### config.mk
export PLATFORM = ihp-sg13g2
export DESIGN_NAME = avalon_mm_reg_bank_flat
export DESIGN_NICKNAME = d
export VERILOG_FILES = /design/src/rtl/avalon_mm_reg_bank_if.sv /design/src/rtl/avalon_mm_reg_bank.sv /design/src/flat_wrapper.sv
export SDC_FILE = /design/constraint.sdc
export NUM_CORES = 1
export LEC_CHECK = 0
export BUFFER_PORTS_ARGS = -buffer_cell sg13g2_buf_2
export CAP_MARGIN = 20
export CORE_AREA = 17 17 280 283
export DETAILED_ROUTE_END_ITERATION = 8
export DIE_AREA = 0 0 297 300
export GPL_ROUTABILITY_DRIVEN = 0
export HOLD_SLACK_MARGIN = 0.05
export PLACE_DENSITY = 0.8
export RECOVER_POWER = 25
export SETUP_SLACK_MARGIN = 0.4
export SLEW_MARGIN = 20
export SYNTH_ARGS = -nofsm -noshare
export SYNTH_HDL_FRONTEND = slang
export SYNTH_SLANG_ARGS = --single-unit
### constraint.sdc
create_clock -name clk -period 1.1 [get_ports clk]
set_input_delay 0.11 -clock clk [delete_from_list [all_inputs] [get_ports clk]]
set_output_delay 0.11 -clock clk [all_outputs]
set_load 0.02 [all_outputs]
### src/rtl/avalon_mm_reg_bank_if.sv
// Avalon-MM bus bundle for avalon_mm_reg_bank.
// Ports: address/chipselect/write/read/writedata/byteenable (master->slave),
//        readdata/readdatavalid/waitrequest (slave->master).
interface avalon_mm_reg_bank_if #(
    parameter int AW = 4,
    parameter int DW = 32
);
    logic [AW-1:0]   address;
    logic            chipselect;
    logic            write;
    logic            read;
    logic [DW-1:0]   writedata;
    logic [DW/8-1:0] byteenable;
    logic [DW-1:0]   readdata;
    logic            readdatavalid;
    logic            waitrequest;

    modport master (
        output address, chipselect, write, read, writedata, byteenable,
        input  readdata, readdatavalid, waitrequest
    );

    modport slave (
        input  address, chipselect, write, read, writedata, byteenable,
        output readdata, readdatavalid, waitrequest
    );
endinterface

### src/rtl/avalon_mm_reg_bank.sv
// Avalon-MM slave register bank: RO_BASE r/w control words, then read-only
// status words, with pipelined reads of latency RD_LAT.
// Ports: clk, rst (sync, active-high), bus (Avalon-MM slave modport),
//        ctrl_q/ctrl_wr (control words + write pulses),
//        sts_in/sts_rd (status words + read pulses).
// Macro AVALON_REG_BYTEEN_EN: when defined, byteenable masks write lanes;
// otherwise every accepted write replaces the whole word.
module avalon_mm_reg_bank #(
    parameter int          DW      = 32,
    parameter int          AW      = 4,
    parameter int          REG_NUM = 16,
    parameter int          RO_BASE = 8,
    parameter int          RD_LAT  = 1,
    parameter logic [DW-1:0] RST_VAL = '0
) (
    input  logic                          clk,
    input  logic                          rst,
    avalon_mm_reg_bank_if.slave           bus,
    output logic [RO_BASE*DW-1:0]         ctrl_q,
    output logic [RO_BASE-1:0]            ctrl_wr,
    input  logic [(REG_NUM-RO_BASE)*DW-1:0] sts_in,
    output logic [REG_NUM-RO_BASE-1:0]    sts_rd
);
    localparam int ST_N = REG_NUM - RO_BASE;

    logic                 wait_q, wait_d;
    logic                 wr_acc, rd_acc;
    logic [DW-1:0]        rd_word;
    logic [RO_BASE*DW-1:0] ctrl_d;
    logic [RO_BASE-1:0]   ctrl_wr_q, ctrl_wr_d;
    logic [ST_N-1:0]      sts_rd_q, sts_rd_d;
    logic [RD_LAT-1:0]    rd_vld_q, rd_vld_d;
    logic [DW-1:0]        rd_data_q [RD_LAT];
    logic [DW-1:0]        rd_data_d [RD_LAT];

`ifndef AVALON_REG_BYTEEN_EN
    logic unused_be;
    assign unused_be = ^bus.byteenable;
`endif

    // Held high through reset and for one cycle after it drops.
    assign bus.waitrequest   = rst | wait_q;
    assign bus.readdata      = rd_data_q[RD_LAT-1];
    assign bus.readdatavalid = rd_vld_q[RD_LAT-1];
    assign ctrl_wr           = ctrl_wr_q;
    assign sts_rd            = sts_rd_q;

    always_comb begin
        wait_d = 1'b0;
        wr_acc = bus.chipselect & ~bus.waitrequest & bus.write;
        // A simultaneous write wins; the read is dropped.
        rd_acc = bus.chipselect & ~bus.waitrequest & bus.read & ~bus.write;

        ctrl_d    = ctrl_q;
        ctrl_wr_d = '0;
        for (int i = 0; i < RO_BASE; i++) begin
            if (wr_acc && bus.address == AW'(i)) begin
                ctrl_wr_d[i] = 1'b1;
`ifdef AVALON_REG_BYTEEN_EN
                for (int k = 0; k < DW/8; k++) begin
                    if (bus.byteenable[k]) begin
                        ctrl_d[i*DW+k*8 +: 8] = bus.writedata[k*8 +: 8];
                    end
                end
`else
                ctrl_d[i*DW +: DW] = bus.writedata;
`endif
            end
        end

        // Unmapped addresses fall through to zero.
        rd_word  = '0;
        sts_rd_d = '0;
        for (int i = 0; i < RO_BASE; i++) begin
            if (bus.address == AW'(i)) begin
                rd_word = ctrl_q[i*DW +: DW];
            end
        end
        for (int j = 0; j < ST_N; j++) begin
            if (bus.address == AW'(RO_BASE + j)) begin
                rd_word     = sts_in[j*DW +: DW];
                sts_rd_d[j] = rd_acc;
            end
        end

        // Data only moves with a valid token, so the last stage holds the
        // most recent response while readdatavalid is low.
        rd_vld_d[0]  = rd_acc;
        rd_data_d[0] = rd_acc ? rd_word : rd_data_q[0];
        for (int s = 1; s < RD_LAT; s++) begin
            rd_vld_d[s]  = rd_vld_q[s-1];
            rd_data_d[s] = rd_vld_q[s-1] ? rd_data_q[s-1] : rd_data_q[s];
        end
    end

    always_ff @(posedge clk) begin
        if (rst) begin
            wait_q    <= 1'b1;
            ctrl_q    <= {RO_BASE{RST_VAL}};
            ctrl_wr_q <= '0;
            sts_rd_q  <= '0;
            rd_vld_q  <= '0;
            for (int s = 0; s < RD_LAT; s++) begin
                rd_data_q[s] <= '0;
            end
        end else begin
            wait_q    <= wait_d;
            ctrl_q    <= ctrl_d;
            ctrl_wr_q <= ctrl_wr_d;
            sts_rd_q  <= sts_rd_d;
            rd_vld_q  <= rd_vld_d;
            for (int s = 0; s < RD_LAT; s++) begin
                rd_data_q[s] <= rd_data_d[s];
            end
        end
    end
endmodule
### src/flat_wrapper.sv
// flat-port wrapper written by rule: the top's interface ports become plain ports
module avalon_mm_reg_bank_flat 
#(
    parameter int          DW      = 32,
    parameter int          AW      = 4,
    parameter int          REG_NUM = 16,
    parameter int          RO_BASE = 8,
    parameter int          RD_LAT  = 1,
    parameter logic [DW-1:0] RST_VAL = '0
)
  (clk, rst, ctrl_q, ctrl_wr, sts_in, sts_rd, bus_address, bus_chipselect, bus_write, bus_read, bus_writedata, bus_byteenable, bus_readdata, bus_readdatavalid, bus_waitrequest);
  avalon_mm_reg_bank_if #(.AW(AW), .DW(DW)) bus_i ();
  input  logic clk;
  input  logic rst;
  output logic [RO_BASE*DW-1:0] ctrl_q;
  output logic [RO_BASE-1:0] ctrl_wr;
  input  logic [(REG_NUM-RO_BASE)*DW-1:0] sts_in;
  output logic [REG_NUM-RO_BASE-1:0] sts_rd;
  input wire logic [$bits(bus_i.address)-1:0] bus_address;
  input wire logic [$bits(bus_i.chipselect)-1:0] bus_chipselect;
  input wire logic [$bits(bus_i.write)-1:0] bus_write;
  input wire logic [$bits(bus_i.read)-1:0] bus_read;
  input wire logic [$bits(bus_i.writedata)-1:0] bus_writedata;
  input wire logic [$bits(bus_i.byteenable)-1:0] bus_byteenable;
  output wire logic [$bits(bus_i.readdata)-1:0] bus_readdata;
  output wire logic [$bits(bus_i.readdatavalid)-1:0] bus_readdatavalid;
  output wire logic [$bits(bus_i.waitrequest)-1:0] bus_waitrequest;
  assign bus_i.address = bus_address;
  assign bus_i.chipselect = bus_chipselect;
  assign bus_i.write = bus_write;
  assign bus_i.read = bus_read;
  assign bus_i.writedata = bus_writedata;
  assign bus_i.byteenable = bus_byteenable;
  assign bus_readdata = bus_i.readdata;
  assign bus_readdatavalid = bus_i.readdatavalid;
  assign bus_waitrequest = bus_i.waitrequest;
  avalon_mm_reg_bank #(.DW(DW), .AW(AW), .REG_NUM(REG_NUM), .RO_BASE(RO_BASE), .RD_LAT(RD_LAT), .RST_VAL(RST_VAL)) u_core (.clk(clk), .rst(rst), .bus(bus_i), .ctrl_q(ctrl_q), .ctrl_wr(ctrl_wr), .sts_in(sts_in), .sts_rd(sts_rd));
endmodule
==> flow_summary.toml, run 1 <==
[outcome]
status = "finished, violations left"
failed_checks = "setup timing"

[worst_setup_path]
cpPeakStageDelay_ps = 200
crit_chain = "nor2_2 > nand4_1 > buf_4 > buf_16 > a221oi_1 > nand4_1 > nor2_1 > nor3_1"
crit_type = "reg2reg"
arrival_ps = 1520
critPathLaunch = "u_core.wait_q"
worstPathRequired_ps = 1290
worstSetupEndpointType = "flip-flop"
cp_slowest_cell = "nand4_1"
r2r-start = "u_core.wait_q"
cp_max_fo = 8
critPathLaunchType = "flip-flop"
crit_top_cell = "nand4_1"

[sta]
setup_ws_ps = -234.1
post-route-min-period_ps = 1334
max_clock_freq_mhz = 749.6
finClkSkew_ps = 11.27
setup_violations = 294
finalHoldViolCount = 0
hold-worst-slack_ps = 88.25
worst_pin_slew_ps = 322.9
finalMaxSlewViolations = 0
slew_headroom = 0.8712
rsz0062_at_grt = "yes"
drv_fanout = 0
fin_crit_sh = 1.213

[cts]
cts.sinks = 306
cts-root-buf = "buf_8"
cts_htree_levels = 3
clk_pin_slew_ps = 30
clk_path_buf_depth = 3
cts_tree = "done"
clk_latency_ps = 320
cts_buffers = 48

[hold_path]
min_path_type = "in2reg"
hold_start = "bus_writedata[30]"

[routing]
vias = 23470
drtAntennaViolNets = 0
firstDrtPassIters = 6
wl_per_cell_um = 47.72
wl_mm = 157.4
route.detailed.drc = 0
post_drt_via_cell_ratio = 7.116
first_iter_violations = 3600

[floorplan]
rows = 69
tapCellCount = 0
die_y_um = 300
core-area_mm2 = 0.06848
die_area_mm2 = 0.08910
die_width_um = 297
io_pins = 607
initial_core_util = 0.4810

[power_and_ir_drop]
leakagePower_nw = 1597
p_per_area_mw_per_mm2 = 514.2
ir_drop_mv = 34.81
total_power_mw = 27.62

[final_layout]
multi_input_area_mm2 = 0.01622
regArea_mm2 = 0.01528
synthToLayoutAreaGrowth_pct = 63.10
n_fill_cell = 2356
antennaDiodeCount = 0
drive_above_1_share = 0.5270
fin_nets = 3599

[synthesis]
synth_area_mm2 = 0.03294
syn_avg_cell_area_um2 = 16.54
synth-main-ff-cell = "dfrbpq_1"
yosysSeqAreaShare = 0.4552
yosysUniqueCellTypes = 36
syn_inst = 1991
yosysWarnings = 1
synth-seq-cells = 306

[global_routing]
grt_pass1_wl_mm = 197.5
grt_use_total = 0.2046
antenna_found_initial = 0
grt-ovfl-total = 0
grt_max_degree = 9
first_global_vias = 20950

[placed_design]
dpl.hpwl_mm = 111.8
portBuffers = 602

[job]
drv_cap = 0
## critical path, delay by kind of cell, from the launching register on
family,cells,cell delay [ps]
and+or+nand+nor,5,650
buffers and inverters,2,260
DFF,1,170
AOI/OAI and AO/OA,1,130
## metal layers
metal / up-vias / GRT usage / wire length (µm) / part of all wire
Metal3: 2717 / 0.3163 / 64840 / 0.41
Metal4: 197 / 0.04435 / 24780 / 0.16
Metal5: - / 0.004662 / 2170 / 0.014
Metal2: 11110 / 0.4747 / 65580 / 0.42
Metal1: 9442 / - / - / -
## final timing paths
| check | end | depth (start not counted) | slack [ps] |
|---|---|---|---|
| setup reg to reg | u_core.rd_data_q[0][13] | 8 | -230 |
| setup / recovery | u_core.rd_data_q[0][13] | 8 | -230 |
| hold reg to reg | u_core.ctrl_q[80] | 2 | 320 |
| hold / removal | u_core.ctrl_q[94] | 3 | 90 |
## kinds of logic after synthesis
group / synth area share
compound gates: 0.1864
buf+inv: 0.1091
other cells: 0.0002204
flops: 0.4552
simple gates: 0.2001
mux: 0.04898
## cells in the mapped netlist (10+ instances only)
cell,instances,share of area
a21oi_1,209,0.058
a21oi_2,97,0.043
a221oi_1,58,0.026
a22oi_1,145,0.048
and2_1,15,0.0041
buf_1,55,0.012
buf_16,11,0.015
buf_2,51,0.014
buf_4,67,0.030
buf_8,38,0.027
dfrbpq_1,306,0.46
inv_1,33,0.0055
mux2_1,70,0.039
nand2_1,424,0.093
nand2_2,118,0.039
nand2b_1,34,0.0094
nand3_1,38,0.010
nand4_1,10,0.0033
nor2_1,57,0.013
nor2_2,16,0.0053
nor2b_1,15,0.0041
nor3_1,30,0.0083
o21ai_1,42,0.012
## report_power, final
part | total, mW | internal (mW) | switching (mW)
Sequential | 15.2 | 15.2 | 0.0334
Combinational | 2.75 | 1.10 | 1.65
Clock | 9.68 | 6.00 | 3.68
Total | 27.6 | 22.3 | 5.37
## per-stage QoR
stage	area (µm²)	instances	utilization	TNS [ps]	setup WS (ps)
global route	53720	3298	0.7845	-54950	-267.6
detailed placement	42990	3090	0.6277	-66430	-378.6
floorplan	36120	2296	-	0	83.13
finish	53720	3298	0.7845	-43830	-234.1
CTS	50520	3237	0.7377	-29990	-156.5
global placement	42990	3090	0.6277	-59370	-323.3
## cells in the final DEF (no fill, tap or decap), types with 31 or more instances in the layout
cell type,instances
a21oi_1,60
nor2_1,52
nand2_2,348
o21ai_1,42
buf_8,312
nand3_1,38
tiehi,306
nand2b_1,31
a21oi_2,246
buf_16,110
a22oi_1,145
nand2_1,194
dfrbpq_2,160
dlygate4sd3_1,33
buf_1,275
dfrbpq_1,146
mux2_1,70
a221oi_1,58
inv_1,32
buf_2,463
buf_4,31
## flip-flops by register name (all words and copies together), names as in the netlist
register,cells
u_core.bus.readdatavalid,1
u_core.ctrl_q,256
u_core.ctrl_wr,8
u_core.rd_data_q,32
u_core.sts_rd,8
u_core.wait_q,1
## cell type report
type                    instances  area share
inverters                      45    0.008646
clock buffers                  50     0.03857
flip-flops and latches        306      0.2844
tie cells                     306     0.04134
multi-input cells            1417      0.3020
repair buffers               1174      0.3250
## repair_timing
item	4_1_cts	5_1_grt
pin swaps	158	116
gates resized for setup	600	409
setup buffers	66	59
hold endpoints to repair	149	3
hold buffers	31	2
endpoints found under the setup margin	611	611
No activity file was read; power rests on OpenSTA's default activity.
==> run 2: changes to the inputs <==
--- a/config.mk
+++ b/config.mk
@@ -5,11 +5,12 @@
 export SDC_FILE = /design/constraint.sdc
 export NUM_CORES = 1
 export LEC_CHECK = 0
+export ABC_AREA = 1
 export BUFFER_PORTS_ARGS = -buffer_cell sg13g2_buf_2
 export CAP_MARGIN = 20
-export CORE_AREA = 17 17 280 283
+export CORE_AREA = 17 17 281 284
 export DETAILED_ROUTE_END_ITERATION = 8
-export DIE_AREA = 0 0 297 300
+export DIE_AREA = 0 0 298 301
 export GPL_ROUTABILITY_DRIVEN = 0
 export HOLD_SLACK_MARGIN = 0.05
 export PLACE_DENSITY = 0.8
==> run 2 against run 1 <==
Critical path type unchanged. Non-clock buffer count is 5 higher. Utilization down 4.5 points. Hold slack got worse by 1.2 ps. Largest power group unchanged. Highest routed layer unchanged. The run still ends with setup timing unresolved. Clock power down 1%.
==> flow_summary.toml, run 2 <==
[power_and_ir_drop]
total_power_mw = 27.17
clockPowerShare = 0.352
switching_power_mw = 5.032
power_frac_comb = 0.089
leakagePower_nw = 1683
p_per_area_mw_per_mm2 = 526.9
p_seq_frac = 0.560
ir_drop_mv = 17.07
swShare = 0.1852
intPower_mw = 22.14

[routing]
route.detailed.drc = 0
post_drt_via_cell_ratio = 6.248
wl_mm = 138.1
firstDrtPassIters = 5
drtAntennaViolNets = 0
first_iter_violations = 2545
vias = 22990
wl_per_cell_um = 37.54

[hold_path]
hold_start = "bus_writedata[30]"
min_path_type = "in2reg"

[final_layout]
largest_reg_flops = 256
largest_registers = "u_core.ctrl_q: 256 flops, u_core.rd_data_q: 32 flops"
drive_above_1_share = 0.3379
layout_commonest_cell = "buf_2"
multi_input_area_mm2 = 0.01406
final_cell_mix = "buf_2, nand2_1, nand3_1"
synthToLayoutAreaGrowth_pct = 56.23
antennaDiodeCount = 0
largest-register = "u_core.ctrl_q"
n_fill_cell = 2903
regArea_mm2 = 0.01511
fin_nets = 3980

[floorplan]
tapCellCount = 0
core-area_mm2 = 0.06973
die_y_um = 301
io_pins = 607
die_area_mm2 = 0.08970
die_width_um = 298
initial_core_util = 0.4734
rows = 70

[sta]
finClkSkew_ps = 14.59
fin_crit_sh = 1.135
rsz0062_at_grt = "yes"
max_clock_freq_mhz = 800.8
slew_headroom = 0.8696
post-route-min-period_ps = 1249
setup_violations = 281
setup_ws_ps = -148.8
finalHoldViolCount = 0
hold-worst-slack_ps = 87.06
drv_fanout = 0
finalMaxSlewViolations = 0
worst_pin_slew_ps = 327.0

[worst_setup_path]
crit_type = "reg2reg"
cp.buffers_inverters = 5
crit_chain = "inv_2 > nand3_1 > nor2b_2 > buf_8 > nand2b_1 > buf_2 > buf_16 > buf_16 > o21ai_1 > a21oi_1"
reg2reg_slack_ps = -150
r2r-start = "u_core.wait_q"
arrival_ps = 1450
cp_slowest_cell = "dfrbpq_1"
critPathLaunchType = "flip-flop"
critPathLaunch = "u_core.wait_q"
crit_family = "buffers and inverters"
worstSetupEndpointType = "flip-flop"
cpPeakStageDelay_ps = 170
crit_top_cell = "buf_16"
worstPathRequired_ps = 1300
cp_max_fo = 8

[synthesis]
yosysMostFrequentCell = "nand2_1"
yosys-top-cells-count = "nand2_1, nand3_1, o21ai_1, dfrbpq_1, inv_1"
synth-main-ff-cell = "dfrbpq_1"
syn_inst = 2374
synth_area_mm2 = 0.03301
synth.area.top_cells = "dfrbpq_1, nand3_1, o21ai_1"
synth_area_leader_cell = "dfrbpq_1"
yosysUniqueCellTypes = 23
syn_avg_cell_area_um2 = 13.90
synth.top_cell.area_share = 0.4542
synth-seq-cells = 306
yosysSeqAreaShare = 0.4542
yosysWarnings = 1

[outcome]
status = "finished, violations left"
failed_checks = "setup timing"

[cts]
cts_buffers = 48
cts-root-buf = "buf_8"
cts_htree_levels = 3
clk_path_buf_depth = 3
cts.sinks = 306
clk_latency_ps = 330
clk_pin_slew_ps = 30
cts_tree = "done"

[global_routing]
grt_pass1_wl_mm = 178.9
grt_use_total = 0.1824
grt-ovfl-total = 0
grt_max_degree = 9
antenna_found_initial = 0
first_global_vias = 20980

[placed_design]
dpl.hpwl_mm = 106.3
portBuffers = 602

[job]
drv_cap = 0
## run 2: changes by cell type after synthesis, moves of 58 or more
cell,before,now
nor2_1,57,140
a21oi_2,97,0
o21ai_1,42,319
a221oi_1,58,0
nand2_2,118,27
nand3_1,38,339
inv_1,33,276
a22oi_1,145,0
mux2_1,70,0
## run 2: power groups by stage
stage | sequential [mW] | clock, mW | combinational, mW
6_report | 15.2 | 9.55 | 2.42
5_1_grt | 15.2 | 9.83 | 2.54
4_1_cts | 15.2 | 9.37 | 2.20
3_5_place_dp | 15.3 | 0 | 2.15
3_3_place_gp | 15.3 | 0 | 2.10
2_1_floorplan | 15.3 | 0 | 0.998
## run 2: area by class of cell
cell class	count	share of cell area
multi-input cells	1555	0.2727
repair buffers	1179	0.3196
tie cells	306	0.04307
flip-flops and latches	306	0.2931
inverters	283	0.03142
clock buffers	50	0.04018
## run 2: routing by layer
layer	track usage	vias up	routed length, µm
Metal1	-	10250	-
Metal2	0.4040	10770	58420
Metal3	0.3033	1896	61370
Metal4	0.03465	70	17200
Metal5	0.001182	-	1116
## run 2: what timing repair did
action,in CTS,in global routing
hold buffers,1,0
resized for setup,176,359
setup endpoints to repair,611,611
setup buffers,48,71
pin swaps,15,20
endpoints found under the hold margin,1,0
## run 2: cells by family after synthesis
| family | count (synthesis) | synth area share |
|---|---|---|
| AOI/OAI and AO/OA | 576 | 0.1583 |
| other | 1 | 0.0002199 |
| buffers and inverters | 512 | 0.1391 |
| DFF | 306 | 0.4542 |
| and+or+nand+nor | 979 | 0.2482 |
## run 2: through the flow
step / setup TNS, ps / instances / utilization / worst slack, ps / cell area (µm²)
2_1_floorplan: 0 / 2679 / - / 73.44 / 37220
3_3_place_gp: -38620 / 3509 / 0.6312 / -255.5 / 44010
3_5_place_dp: -46910 / 3509 / 0.6312 / -320.0 / 44010
4_1_cts: -15360 / 3608 / 0.6946 / -120.4 / 48430
5_1_grt: -41050 / 3679 / 0.7396 / -244.6 / 51570
6_report: -18710 / 3679 / 0.7396 / -148.8 / 51570
## run 2: final timing paths
check                       endpoint  cells past startpoint
setup / recovery  u_core.ctrl_q[195]                     10
hold / removal    u_core.ctrl_q[222]                      3
setup reg to reg  u_core.ctrl_q[195]                     10
hold reg to reg    u_core.ctrl_q[93]                      2
## run 2: worst register-to-register path, stage by stage, from the launching register on
cell and delay, ps:
dfrbpq_1 170, inv_2 30, nand3_1 100, nor2b_2 110, buf_8 120, nand2b_1 100
buf_2 110, buf_16 100, buf_16 80, o21ai_1 140, a21oi_1 60
==> run 3: changes to the inputs <==
--- a/config.mk
+++ b/config.mk
@@ -8,15 +8,16 @@
 export ABC_AREA = 1
 export BUFFER_PORTS_ARGS = -buffer_cell sg13g2_buf_2
 export CAP_MARGIN = 20
-export CORE_AREA = 17 17 281 284
+export CORE_AREA = 17 17 289 292
 export DETAILED_ROUTE_END_ITERATION = 8
-export DIE_AREA = 0 0 298 301
+export DIE_AREA = 0 0 306 309
 export GPL_ROUTABILITY_DRIVEN = 0
 export HOLD_SLACK_MARGIN = 0.05
-export PLACE_DENSITY = 0.8
+export MAX_ROUTING_LAYER = Metal4
+export PLACE_DENSITY = 0.76
 export RECOVER_POWER = 25
 export SETUP_SLACK_MARGIN = 0.4
-export SLEW_MARGIN = 20
+export SLEW_MARGIN = 10
 export SYNTH_ARGS = -nofsm -noshare
 export SYNTH_HDL_FRONTEND = slang
 export SYNTH_SLANG_ARGS = --single-unit
==> run 3 against run 2 <==
The flow still finishes with violations (setup timing). Sequential cell count stayed put. Sequential share of layout area is 1.4 points higher. Clock-buffer cell count stayed put. Combinational power is 2% lower. First-iteration DRC count is 29% lower. Power is 0.41% lower. Non-clock buffer count is 49 lower. Sequential power hardly changed. Critical endpoint is now u_core.ctrl_q[115]. Largest cell class is now flip-flops and latches.
==> flow_summary.toml, run 3 (synthesis gave the netlist of run 2 again) <==
[final_layout]
layout_commonest_cell = "buf_2"
largest_reg_flops = 256
largest_registers = "u_core.ctrl_q: 256 flops, u_core.rd_data_q: 32 flops"
synthToLayoutAreaGrowth_pct = 47.89
stdcell_count = 3630
fin_nets = 3931
drive_above_1_share = 0.2997
n_fill_cell = 3701
final_cell_mix = "buf_2, nand2_1, nand3_1"
final_area_mm2 = 0.04882
largest-register = "u_core.ctrl_q"
antennaDiodeCount = 0
final_core_util = 0.6602

[worst_setup_path]
crit_type = "reg2reg"
reg2regPathDepth = 10
crit_chain = "inv_2 > nand3_1 > nor2b_2 > buf_8 > buf_8 > nand2b_2 > buf_16 > buf_8 > o21ai_1 > a21oi_1"
reg2reg_slack_ps = -170
r2r_end = "u_core.ctrl_q[115]"
critPathLaunchType = "flip-flop"
cpPeakStageDelay_ps = 170
crit_family = "buffers and inverters"
crit_top_cell = "buf_8"
r2r-start = "u_core.wait_q"
cp.buffers_inverters = 5
arrival_ps = 1470
cp_max_fo = 8
worstSetupEndpointType = "flip-flop"
cp_slowest_cell = "dfrbpq_1"
worstPathRequired_ps = 1290

[placed_design]
dp.cells = 3517
dpl.hpwl_mm = 107.1
portBuffers = 602
postPlaceCellArea_mm2 = 0.04415

[routing]
firstDrtPassIters = 5
routed.top_layer = "Metal4"
wl_per_cell_um = 35.68
dr_wl_metal3_mm = 61.78
wl_metal4_mm = 11.08
route.detailed.drc = 0
first_iter_violations = 1802
wl_mm = 129.5
wl_metal2_mm = 56.67
drtAntennaViolNets = 0
vias = 21540
post_drt_via_cell_ratio = 5.933

[hold_path]
min_to = "u_core.ctrl_q[159]"
min_path_cells = 3
hold_start = "bus_writedata[31]"
min_path_type = "in2reg"

[cts]
cts.sinks = 306
cts_tree = "done"
cts-root-buf = "buf_8"
cts_htree_levels = 3
clk_pin_slew_ps = 30
cts_buffers = 48
clk_path_buf_depth = 3
clk_latency_ps = 330

[floorplan]
rows = 72
die_width_um = 306
io_pins = 607
core-area_mm2 = 0.07394
die_area_mm2 = 0.09455
tapCellCount = 0
initial_core_util = 0.4464
die_y_um = 309

[sta]
post-route-min-period_ps = 1274
drv_fanout = 0
fin_setup_tns_ps = -24600
max_clock_freq_mhz = 785.2
finClkSkew_ps = 18.22
rsz0062_at_grt = "yes"
slew_headroom = 0.8981
finalMaxSlewViolations = 0
finalHoldViolCount = 0
fin_crit_sh = 1.158
worst_pin_slew_ps = 255.4
setup_ws_ps = -173.5
setup_violations = 293

[global_routing]
grt_pass1_wl_mm = 176.2
grt_use_total = 0.2349
first_global_vias = 20940
grt_max_degree = 9
grt-ovfl-total = 0
antenna_found_initial = 0

[power_and_ir_drop]
ir_drop_mv = 10.85
p_per_area_mw_per_mm2 = 554.3
total_power_mw = 27.06
leakagePower_nw = 1973

[outcome]
failed_checks = "setup timing"
status = "finished, violations left"

[job]
drv_cap = 0
-- run 3: tightest hold or removal path, delay by kind of cell --
kind	cells	cell delay [ps]
AO/OA/AOI/OAI	2	140
buffers and inverters	1	120
-- run 3: per-stage QoR --
| stage | hold WS (ps) | worst slack, ps |
|---|---|---|
| 2_1_floorplan | 142.2 | 73.44 |
| 3_3_place_gp | 287.2 | -273.8 |
| 3_5_place_dp | 291.7 | -490.9 |
| 4_1_cts | 53.34 | -131.1 |
| 5_1_grt | 58.52 | -232.1 |
| 6_report | 85.95 | -173.5 |
-- run 3: timing repair --
| action | 4_1_cts | 5_1_grt |
|---|---|---|
| hold buffers | 1 | 0 |
| setup endpoints to repair | 611 | 611 |
| hold endpoints to repair | 1 | 0 |
| resized for setup | 130 | 89 |
| pin swaps | 26 | 17 |
| setup buffers | 39 | 23 |
-- run 3: power by group --
part,internal (mW),switching [mW]
Clock,6.00,3.51
Sequential,15.2,0.0351
Combinational,0.965,1.39
-- run 3: final cells by class --
type,instances,area (µm²),area share
Sequential cell,306,14990,0.3071
Multi-Input combinational cell,1555,14010,0.2869
Timing Repair Buffer,1130,13910,0.2849
Tie cell,306,2221,0.04549
Clock buffer,50,2072,0.04245
Inverter,283,1620,0.03319
-- run 3: worst max-delay path by stage --
stage	slack, ps	cells past startpoint	from	end
CTS	-130	11	u_core.wait_q	u_core.rd_data_q[0][5]
global route	-230	10	u_core.wait_q	u_core.ctrl_q[62]
detailed placement	-490	11	rst	u_core.rd_data_q[0][17]
floorplan	70	11	bus_address[2]	u_core.ctrl_q[47]
global placement	-270	14	bus_address[2]	u_core.rd_data_q[0][29]
finish	-170	10	u_core.wait_q	u_core.ctrl_q[115]
-- run 3: routing by layer --
metal   GRT usage  vias to the layer above
Metal1          -                    10160
Metal2     0.3704                    10170
Metal3     0.2940                     1210
Metal4    0.02440                        0
Metal5          -                        -
